[src/rtl/j_register_if.sv]
// Bus-side signals of a j_register: capture data and strobes in, gated stored word out.
// The master drives bus_in/s/e and samples bus_out; the register itself is the slave.
interface j_register_if #(
    parameter int WIDTH = 8
);
    logic [WIDTH-1:0] bus_in;
    logic             s;
    logic             e;
    logic [WIDTH-1:0] bus_out;

    modport master (
        output bus_in,
        output s,
        output e,
        input  bus_out
    );

    modport slave (
        input  bus_in,
        input  s,
        input  e,
        output bus_out
    );
endinterface

[src/rtl/j_register.sv]
// Byte register with enable-gated output for a wired-OR bus; 1-cycle write latency, output combinational from e.
// No backpressure: capture happens on any edge with s high, and there is no handshake.
module j_register #(
    parameter int               WIDTH     = 8,
    parameter logic [WIDTH-1:0] RESET_VAL = '0
) (
    input  logic         clk,
    input  logic         reset,
    j_register_if.slave  bus
);
    logic [WIDTH-1:0] mem_q;
    logic [WIDTH-1:0] mem_d;

    // bus_in only reaches the next-state mux when s is high, so junk on an idle bus never lands.
    always_comb begin
        mem_d = mem_q;
        if (bus.s) begin
            mem_d = bus.bus_in;
        end
    end

    always_ff @(posedge clk) begin
        if (reset) begin
            mem_q <= RESET_VAL;
        end else begin
            mem_q <= mem_d;
        end
    end

    // Zeros when disabled so several registers can be ORed onto one shared bus.
    assign bus.bus_out = bus.e ? mem_q : '0;
endmodule

[src/flat_wrapper.sv]
// flat-port wrapper written by rule: the top's interface ports become plain ports
module j_register_flat 
#(
    parameter int               WIDTH     = 8,
    parameter logic [WIDTH-1:0] RESET_VAL = '0
)
  (clk, reset, bus_bus_in, bus_s, bus_e, bus_bus_out);
  j_register_if #(.WIDTH(WIDTH)) bus_i ();
  input  logic clk;
  input  logic reset;
  input wire logic [$bits(bus_i.bus_in)-1:0] bus_bus_in;
  input wire logic [$bits(bus_i.s)-1:0] bus_s;
  input wire logic [$bits(bus_i.e)-1:0] bus_e;
  output wire logic [$bits(bus_i.bus_out)-1:0] bus_bus_out;
  assign bus_i.bus_in = bus_bus_in;
  assign bus_i.s = bus_s;
  assign bus_i.e = bus_e;
  assign bus_bus_out = bus_i.bus_out;
  j_register #(.WIDTH(WIDTH), .RESET_VAL(RESET_VAL)) u_core (.clk(clk), .reset(reset), .bus(bus_i));
endmodule
[config.mk]
export PLATFORM = asap7
export DESIGN_NAME = j_register_flat
export DESIGN_NICKNAME = d
export VERILOG_FILES = /design/src/rtl/j_register_if.sv /design/src/rtl/j_register.sv /design/src/flat_wrapper.sv
export SDC_FILE = /design/constraint.sdc
export NUM_CORES = 1
export LEC_CHECK = 0
export BUFFER_PORTS_ARGS = -buffer_cell BUFx2_ASAP7_75t_R
export CORE_MARGIN = 2
export CORE_UTILIZATION = 25
export CORNER = BC
export CTS_BUF_LIST = BUFx4_ASAP7_75t_R
export CTS_CLUSTER_DIAMETER = 30
export DETAILED_ROUTE_END_ITERATION = 8
export PLACE_DENSITY_LB_ADDON = 0.1
export RECOVER_POWER = 100
export SETUP_SLACK_MARGIN = 40.0
export SLEW_MARGIN = 20
export SYNTH_ARGS = -nofsm -noshare
export SYNTH_HDL_FRONTEND = slang
export SYNTH_SLANG_ARGS = --single-unit
export TNS_END_PERCENT = 20
[constraint.sdc]
# times in ps, capacitances in fF
create_clock -name clk -period 115 [get_ports clk]
set_clock_uncertainty 10 [all_clocks]
set_input_delay 0 -clock clk [delete_from_list [all_inputs] [get_ports clk]]
set_output_delay 0 -clock clk [all_outputs]
set_load 3 [all_outputs]
==> impl_metrics.tcl, run 1 <==
set metrics [dict create \
    status "finished, violations left" \
    violations "negative setup slack" \
    synth_common_cells "AND2x2 (8), AOI21x1 (8), DFFHQNx1 (8), INVx1 (8), NAND2x1 (8)" \
    switching_power_mw 0.07173 \
    cts_sinks 8 \
    cp_max_fo 2 \
    syn_to_final_growth_pct 98.09 \
    hold_viol 0 \
    cts_tree "built" \
    dominantRegCellSynth "DFFHQNx1" \
    drt-m2-wl_microns 55 \
    wl_per_cell_microns 1.094 \
    pin_count 20 \
    start_util 0.2739 \
    sw_frac_of_total 0.2419 \
    min_path_type "input pin to flip-flop" \
    topRoutingLayerUsed "M5" \
    fp-row-count 17 \
    netlist.area_leader.share 0.3819 \
    internal_power_mw 0.2248 \
    arrival_ps 109 \
    ys.warnings.count 1 \
    rsz0062_at_grt "true" \
    wl_m3_microns 69 \
    ys_async_sr_fraction 0 \
    port_buffers 19 \
    grt_overflow 0 \
    power_frac_seq 0.386 \
    synthCells 50 \
    clk_latency_ps 34 \
    largestRegisters "u_core.mem_q x8" \
    regToRegSetupSlack_ps 5 \
    die_area_sq_um 79.98 \
    fmax_ghz 8.409 \
    grt_max_degree 17 \
    power.total_mw 0.2965 \
    critical_path_class "flip-flop to output port" \
    power.density_nw_per_um2 24500 \
    required_ps 105 \
    pwr-share-clk 0.333 \
    yosysTopAreaCell "DFFHQNx1" \
    pwr-share-comb 0.280 \
    vias 588 \
    dp_hpwl_microns 109 \
    grt_pass1_vias 654 \
    tns_ps -21.69 \
    setup_viol 8 \
    drtAntennaViolNets 0 \
    worst_slack_ps -3.915 \
    leakage_nw 9.138 \
    largest_register_ffs 8 \
    tightest_slew_ps 59.74 \
    start_kind "flip-flop" \
    period_minus_slack_ps 118.9 \
    path_clk_slew_ps 10 \
    layout-drive-gt1-share 0.6952 \
    ir_worst_vdd_mv 6.821 \
    drv_slew 0 \
    m4_length_microns 12 \
    fin_crit_sh 1.034 \
    synth_seq_cells 8 \
    ys_seq_area_frac 0.3819 \
    synthTopCellsByArea "DFFHQNx1 (38%), AOI21x1 (15%), AND2x2 (11%)" \
    syn-cell-area_sq_um 6.109 \
    fp.coreArea_sq_um 22.31 \
    drt-pass1-iter-count 2 \
    pre_cts_slack_ps 21.06 \
    regMostFlops "u_core.mem_q" \
    nNetsFinal 119 \
    synth_cell_type_count 9 \
    fillers 158 \
    cts_htree_levels 1 \
    gp_congestion 0.4851 \
    viasPerCell 4.230 \
    drc 0 \
    drv_cap 0 \
    wl_microns 152 \
    num_antenna_cells 0 \
    dr.first_iter.drc_count 7 \
    maxSlewHeadroom 0.8133 \
    finalCoreUtilization 0.5425 \
    die_w_microns 8.943 \
    clk_path_buf_depth 2 \
    worstSetupEndpointType "output port" \
    avgSynthCellArea_sq_um 0.1222 \
    root_buffer "BUFx4" \
    grt_pass1_wl_microns 263 \
    numCtsBuffers 3 \
    syn_nets 62 \
    grt_usage 0.02680 \
    die_height_microns 8.943 \
]
[layout make-up]
cell class / instances / area [sq um] / share of cell area
multi-input combinational: 32 / 3.558 / 0.2940
clock buffer: 3 / 0.3062 / 0.02530
tap: 34 / 0.9914 / 0.08193
sequential: 8 / 2.333 / 0.1928
timing repair buffer: 54 / 4.564 / 0.3771
inverter: 8 / 0.3499 / 0.02892
[final timing paths]
kind                endpoint  depth (start not counted)             from
max           bus_bus_out[0]                          3  u_core.mem_q[0]
min          u_core.mem_q[4]                          6    bus_bus_in[4]
max reg2reg  u_core.mem_q[0]                          4  u_core.mem_q[0]
min reg2reg  u_core.mem_q[4]                          2  u_core.mem_q[4]
[stage by stage]
| step | hold WS (ps) | std cells | instance area, sq um |
|---|---|---|---|
| finish | 3.482 | 139 | 12.10 |
| global route | 3.751 | 139 | 12.10 |
| CTS | 2.579 | 138 | 12.07 |
| detailed placement | 5.897 | 101 | 8.617 |
| global placement | 5.561 | 101 | 8.617 |
| floorplan | -6.964 | 50 | 6.459 |
[power by group through the flow]
stage          logic, mW  registers, mW  clock network (mW)
2_1_floorplan     0.0340          0.118                   0
3_3_place_gp      0.0497          0.118                   0
3_5_place_dp      0.0501          0.118                   0
4_1_cts           0.0837          0.115               0.102
5_1_grt           0.0871          0.115               0.105
6_report          0.0832          0.115              0.0988
[kinds of logic after synthesis]
kind of cell / Yosys count / share of synthesized area
buf+inv: 10 / 0.09308
flops: 8 / 0.3819
simple gates: 24 / 0.3723
compound gates: 8 / 0.1527
[worst max-delay path, stage by stage, from the launching register on]
cell and delay (ps):
DFFHQNx1 39, INVx1 7, AND2x2 16, BUFx6f 12
[cell usage in the layout (no fill, tap or decap)]
cell | Yosys | routed
OR2x6 | 0 | 6
NAND2x1 | 8 | 8
INVx1 | 8 | 8
AND2x2 | 8 | 8
OR2x2 | 2 | 2
AOI21x1 | 8 | 8
BUFx4 | 0 | 3
DFFHQNx1 | 8 | 8
BUFx2 | 1 | 43
BUFx6f | 1 | 8
BUFx3 | 0 | 3
[repair_timing]
item                       in CTS  in global routing
setup endpoints to repair      16                 16
hold endpoints to repair        8                  0
setup buffers                   6                  1
gates resized for setup        16                  0
hold buffers                   28                  0
pin swaps                       0                  8
[layer usage]
metal	up-vias	global-route usage
M1	258	-
M3	28	0.05399
M4	16	0.01499
M6	0	0
M7	-	0
M2	286	0.04362
M5	0	0.01936
(Power assumes the default switching activity.)
==> inputs of run 2 (changes only) <==
--- a/config.mk
+++ b/config.mk
@@ -9,7 +9,7 @@
 export CORE_MARGIN = 2
 export CORE_UTILIZATION = 25
 export CORNER = BC
-export CTS_BUF_LIST = BUFx4_ASAP7_75t_R
+export CTS_BUF_LIST = BUFx2_ASAP7_75t_R BUFx4_ASAP7_75t_R BUFx8_ASAP7_75t_R
 export CTS_CLUSTER_DIAMETER = 30
 export DETAILED_ROUTE_END_ITERATION = 8
 export PLACE_DENSITY_LB_ADDON = 0.1
==> run 2 against run 1 <==
The flow now finishes without violations. Flip-flop and latch count is the same. Count of clock-buffer cells in the layout stayed put. Hold slack lost 1.9 ps. Critical path depth is the same. Via count fell by 2.7%. Maximum frequency up 5.3%. Core utilization decreased by 1.0 points. Final area is 1.9% lower. Cell count down 1.4%. Routed wire length decreased by 2.6%. Power down 9.6%. Combinational power decreased by 2%. Critical endpoint unchanged. Largest power group unchanged.
==> impl_metrics.tcl, run 2 (synthesis results as in run 1) <==
set metrics [dict create \
    holdCritStartpoint "reset" \
    period_minus_slack_ps 112.9 \
    numCtsBuffers 3 \
    sw_frac_of_total 0.2675 \
    die_area_sq_um 79.98 \
    arrival_ps 103 \
    viasPerCell 4.175 \
    drv_cap 0 \
    slowest_delay_ps 39 \
    die_height_microns 8.943 \
    path_clk_slew_ps 12 \
    dr.first_iter.drc_count 7 \
    drt-pass1-iter-count 2 \
    multiInputGateArea_sq_um 3.558 \
    drc 0 \
    num_antenna_cells 0 \
    min_to "u_core.mem_q[4]" \
    worstPathCellList "INVx1 -> AND2x2 -> BUFx6f" \
    gp_congestion 0.4851 \
    cts_tree "built" \
    root_buffer "BUFx2" \
    internal_power_mw 0.1963 \
    start_util 0.2739 \
    grt_overflow 0 \
    switching_power_mw 0.07168 \
    power_frac_seq 0.426 \
    vias 572 \
    grt_pass1_wl_microns 254 \
    final_cell_area_sq_um 11.87 \
    pin_count 20 \
    maxSlewHeadroom 0.8132 \
    cp_top_family "flip-flops" \
    hold_viol 0 \
    layout-drive-gt1-share 0.6893 \
    grt_max_degree 17 \
    start_kind "flip-flop" \
    whs_path_depth 4 \
    syn_to_final_growth_pct 94.27 \
    slowest_stage "DFFHQNx1" \
    min_path_type "input pin to flip-flop" \
    wl_per_cell_microns 1.080 \
    fin_crit_sh 0.9820 \
    dp_hpwl_microns 109 \
    r2r-start "u_core.mem_q[0]" \
    rsz0062_at_grt "true" \
    fp-row-count 17 \
    register_area_sq_um 2.333 \
    rr_worst_depth 4 \
    cts_sinks 8 \
    die_w_microns 8.943 \
    drv_slew 0 \
    fmax_ghz 8.855 \
    port_buffers 19 \
    finalCoreUtilization 0.5320 \
    regToRegSetupSlack_ps 5 \
    grt_usage 0.02600 \
    worstSetupEndpointType "output port" \
    status "complete, no violations" \
    largest_register_ffs 8 \
    drtAntennaViolNets 0 \
    pwr-share-clk 0.269 \
    critical_path_buf_inv_count 2 \
    grt_pass1_vias 627 \
    clk_path_buf_depth 2 \
    final_common_cell "BUFx2" \
    leakage_nw 8.954 \
    tns_ps 0 \
    clk_latency_ps 28 \
    critical_path_class "flip-flop to output port" \
    r2r-end "u_core.mem_q[0]" \
    wl_microns 148 \
    place_area_sq_um 8.617 \
    ir_worst_vdd_mv 5.865 \
    fp.coreArea_sq_um 22.31 \
    required_ps 105 \
    nNetsFinal 117 \
    pwr-share-comb 0.304 \
    fillers 156 \
    power.density_nw_per_um2 22580 \
    regMostFlops "u_core.mem_q" \
    tightest_slew_ps 59.77 \
    cp_max_fo 2 \
    setup_viol 0 \
    cts_htree_levels 1 \
    largestRegisters "u_core.mem_q x8" \
]
==> run 2: changes by cell type in the layout (fill, tap and decap cells not counted), sizes merged <==
| cell | delta |
|---|---|
| BUF | -2 |
==> run 2: worst max-delay path by stage <==
stage | depth (start not counted) | slack (ps) | startpoint | end
2_1_floorplan | 2 | 27 | u_core.mem_q[0] | u_core.mem_q[0]
3_3_place_gp | 3 | 22 | bus_s | u_core.mem_q[6]
3_5_place_dp | 3 | 21 | bus_s | u_core.mem_q[1]
4_1_cts | 3 | 0.9 | u_core.mem_q[0] | bus_bus_out[0]
5_1_grt | 3 | -2 | u_core.mem_q[2] | bus_bus_out[2]
6_report | 3 | 2 | u_core.mem_q[0] | bus_bus_out[0]
==> run 2: cell type report <==
type	count	share of cell area
Tap cell	34	0.08354
Timing Repair Buffer	52	0.3722
Multi-Input combinational cell	32	0.2998
Sequential cell	8	0.1966
Inverter	8	0.02948
Clock buffer	3	0.01843
==> run 2: per-layer routing <==
layer,global-route usage,up-vias,wire length [microns]
M7,0,-,0
M3,0.05047,28,67
M4,0.01654,16,15
M1,-,254,-
M6,0,0,0
M5,0.01936,0,13
M2,0.04227,274,52
==> run 2: timing repair <==
item,CTS,global route
pin swaps,0,8
hold buffers,26,0
cloned,0,0
setup endpoints to repair,16,16
resized for setup,10,6
endpoints found under the hold margin,8,0
setup buffers,6,1
==> run 2: power by group through the flow <==
| stage | clock (mW) | combinational [mW] | sequential, mW |
|---|---|---|---|
| finish | 0.0722 | 0.0816 | 0.114 |
| global route | 0.0793 | 0.0855 | 0.114 |
| CTS | 0.0747 | 0.0788 | 0.114 |
| global placement | 0 | 0.0497 | 0.118 |
| detailed placement | 0 | 0.0501 | 0.118 |
| floorplan | 0 | 0.0340 | 0.118 |
==> run 2: through the flow <==
| stage | total power, mW | worst slack, ps | instances | hold WS (ps) |
|---|---|---|---|---|
| final | 0.2680 | 2.067 | 137 | 1.622 |
| after global routing | 0.2792 | -2.447 | 137 | 1.199 |
| after CTS | 0.2679 | 0.9293 | 136 | 1.216 |
| after detailed placement | 0.1683 | 21.06 | 101 | 5.897 |
| after global placement | 0.1679 | 21.55 | 101 | 5.561 |
| after floorplan | 0.1517 | 27.01 | 50 | -6.964 |
==> run 2: worst register-to-register path, stage delays in order (launching register included) <==
cell and delay (ps):
DFFHQNx1 38, BUFx3 16, BUFx3 12, OR2x6 17, AOI21x1 8
==> inputs of run 3 (changes only) <==
--- a/config.mk
+++ b/config.mk
@@ -14,7 +14,7 @@
 export DETAILED_ROUTE_END_ITERATION = 8
 export PLACE_DENSITY_LB_ADDON = 0.1
 export RECOVER_POWER = 100
-export SETUP_SLACK_MARGIN = 40.0
+export SETUP_SLACK_MARGIN = 30.0
 export SLEW_MARGIN = 20
 export SYNTH_ARGS = -nofsm -noshare
 export SYNTH_HDL_FRONTEND = slang
==> run 3 against run 2 <==
Flip-flop and latch count unchanged. Maximum frequency unchanged. Critical endpoint unchanged. Clock power about the same. Highest routed layer unchanged.
==> impl_metrics.tcl, run 3 (synthesis results as in run 1) <==
set metrics [dict create \
    status "complete, no violations" \
    port_buffers 19 \
    worstSetupEndpointType "output port" \
    largestRegisters "u_core.mem_q x8" \
    multiInputGateArea_sq_um 3.558 \
    nNetsFinal 117 \
    slowest_delay_ps 39 \
    worstPathCellList "INVx1 -> AND2x2 -> BUFx6f" \
    pwr-share-comb 0.304 \
    dr.first_iter.drc_count 7 \
    hold_viol 0 \
    viasPerCell 4.175 \
    grt_max_degree 17 \
    ir_worst_vdd_mv 5.865 \
    rsz0062_at_grt "true" \
    drc 0 \
    leakage_nw 8.954 \
    cts_sinks 8 \
    slowest_stage "DFFHQNx1" \
    grt_pass1_wl_microns 252 \
    pwr-share-clk 0.269 \
    dp_hpwl_microns 109 \
    switching_power_mw 0.07169 \
    period_minus_slack_ps 112.9 \
    register_area_sq_um 2.333 \
    grt_overflow 0 \
    cp_max_fo 2 \
    drt-m2-wl_microns 51 \
    fmax_ghz 8.855 \
    final_cell_area_sq_um 11.87 \
    cts_htree_levels 1 \
    maxSlewHeadroom 0.8132 \
    tightest_slew_ps 59.77 \
    die_height_microns 8.943 \
    cts_tree "built" \
    power_frac_seq 0.426 \
    syn_to_final_growth_pct 94.27 \
    arrival_ps 103 \
    dp.cells 101 \
    power.density_nw_per_um2 22580 \
    drv_slew 0 \
    final_common_cell "BUFx2" \
    vias 572 \
    critical_path_class "flip-flop to output port" \
    finalCoreUtilization 0.5320 \
    grt_usage 0.02582 \
    place_area_sq_um 8.617 \
    cp_top_family "flip-flops" \
    fp-row-count 17 \
    wl_microns 148 \
    largest_register_ffs 8 \
    regMostFlops "u_core.mem_q" \
    wl_m3_microns 67 \
    hold_ws_ps 1.622 \
    worst_slack_ps 2.067 \
    power.total_mw 0.2680 \
    root_buffer "BUFx2" \
    drt-pass1-iter-count 2 \
    wl_per_cell_microns 1.080 \
    setup_viol 0 \
    required_ps 105 \
    num_antenna_cells 0 \
    sw_frac_of_total 0.2675 \
    min_path_type "input pin to flip-flop" \
    fillers 156 \
    gp_congestion 0.4851 \
    numCtsBuffers 3 \
    clk_latency_ps 28 \
    pre_cts_slack_ps 21.06 \
    path_clk_slew_ps 12 \
    grt_pass1_vias 624 \
    drv_cap 0 \
    fin_crit_sh 0.9820 \
    tns_ps 0 \
    start_kind "flip-flop" \
    drtAntennaViolNets 0 \
    start_util 0.2739 \
    m4_length_microns 16 \
    layout-drive-gt1-share 0.6893 \
    die_area_sq_um 79.98 \
    critical_path_buf_inv_count 2 \
    fp.coreArea_sq_um 22.31 \
    internal_power_mw 0.1963 \
    pin_count 20 \
    die_w_microns 8.943 \
    finalNonFillerCells 137 \
    clk_path_buf_depth 2 \
]
run 3: cell counts in the layout (fill, tap and decap cells not counted):
Identical to the previous run, type by type.
run 3: tightest hold or removal path: stages:
cell and delay, ps:
BUFx2 10, BUFx2 12, BUFx2 21, AOI21x1 8
run 3: power groups by stage:
stage	clock [mW]	combinational (mW)	sequential [mW]
3_3_place_gp	0	0.0497	0.118
3_5_place_dp	0	0.0501	0.118
5_1_grt	0.0793	0.0855	0.114
2_1_floorplan	0	0.0340	0.118
4_1_cts	0.0747	0.0783	0.114
6_report	0.0722	0.0816	0.114
run 3: worst paths after layout:
check             depth (start not counted)         endpoint       startpoint  slack, ps
setup / recovery                          3   bus_bus_out[0]  u_core.mem_q[0]          2
hold / removal                            4  u_core.mem_q[4]            reset          2
hold reg to reg                           2  u_core.mem_q[4]  u_core.mem_q[4]         37
setup reg to reg                          4  u_core.mem_q[0]  u_core.mem_q[0]          5
run 3: what timing repair did:
item,in CTS,in global routing
hold buffers,26,0
resized for setup,9,7
setup endpoints to repair,14,16
pin swaps,0,8
hold endpoints to repair,8,0
gates cloned,0,0
setup buffers,6,1
run 3: layout make-up:
class / instances / area share
clock buffers: 3 / 0.01843
inverters: 8 / 0.02948
multi-input cells: 32 / 0.2998
flip-flops and latches: 8 / 0.1966
well taps: 34 / 0.08354
repair buffers: 52 / 0.3722
run 3: metal layers:
layer,track usage,up-vias,share of wire
M1,-,254,-
M2,0.04182,274,0.34
M3,0.04969,28,0.45
M4,0.01705,16,0.11
M5,0.01936,0,0.088
M6,0,0,0
M7,0,-,0
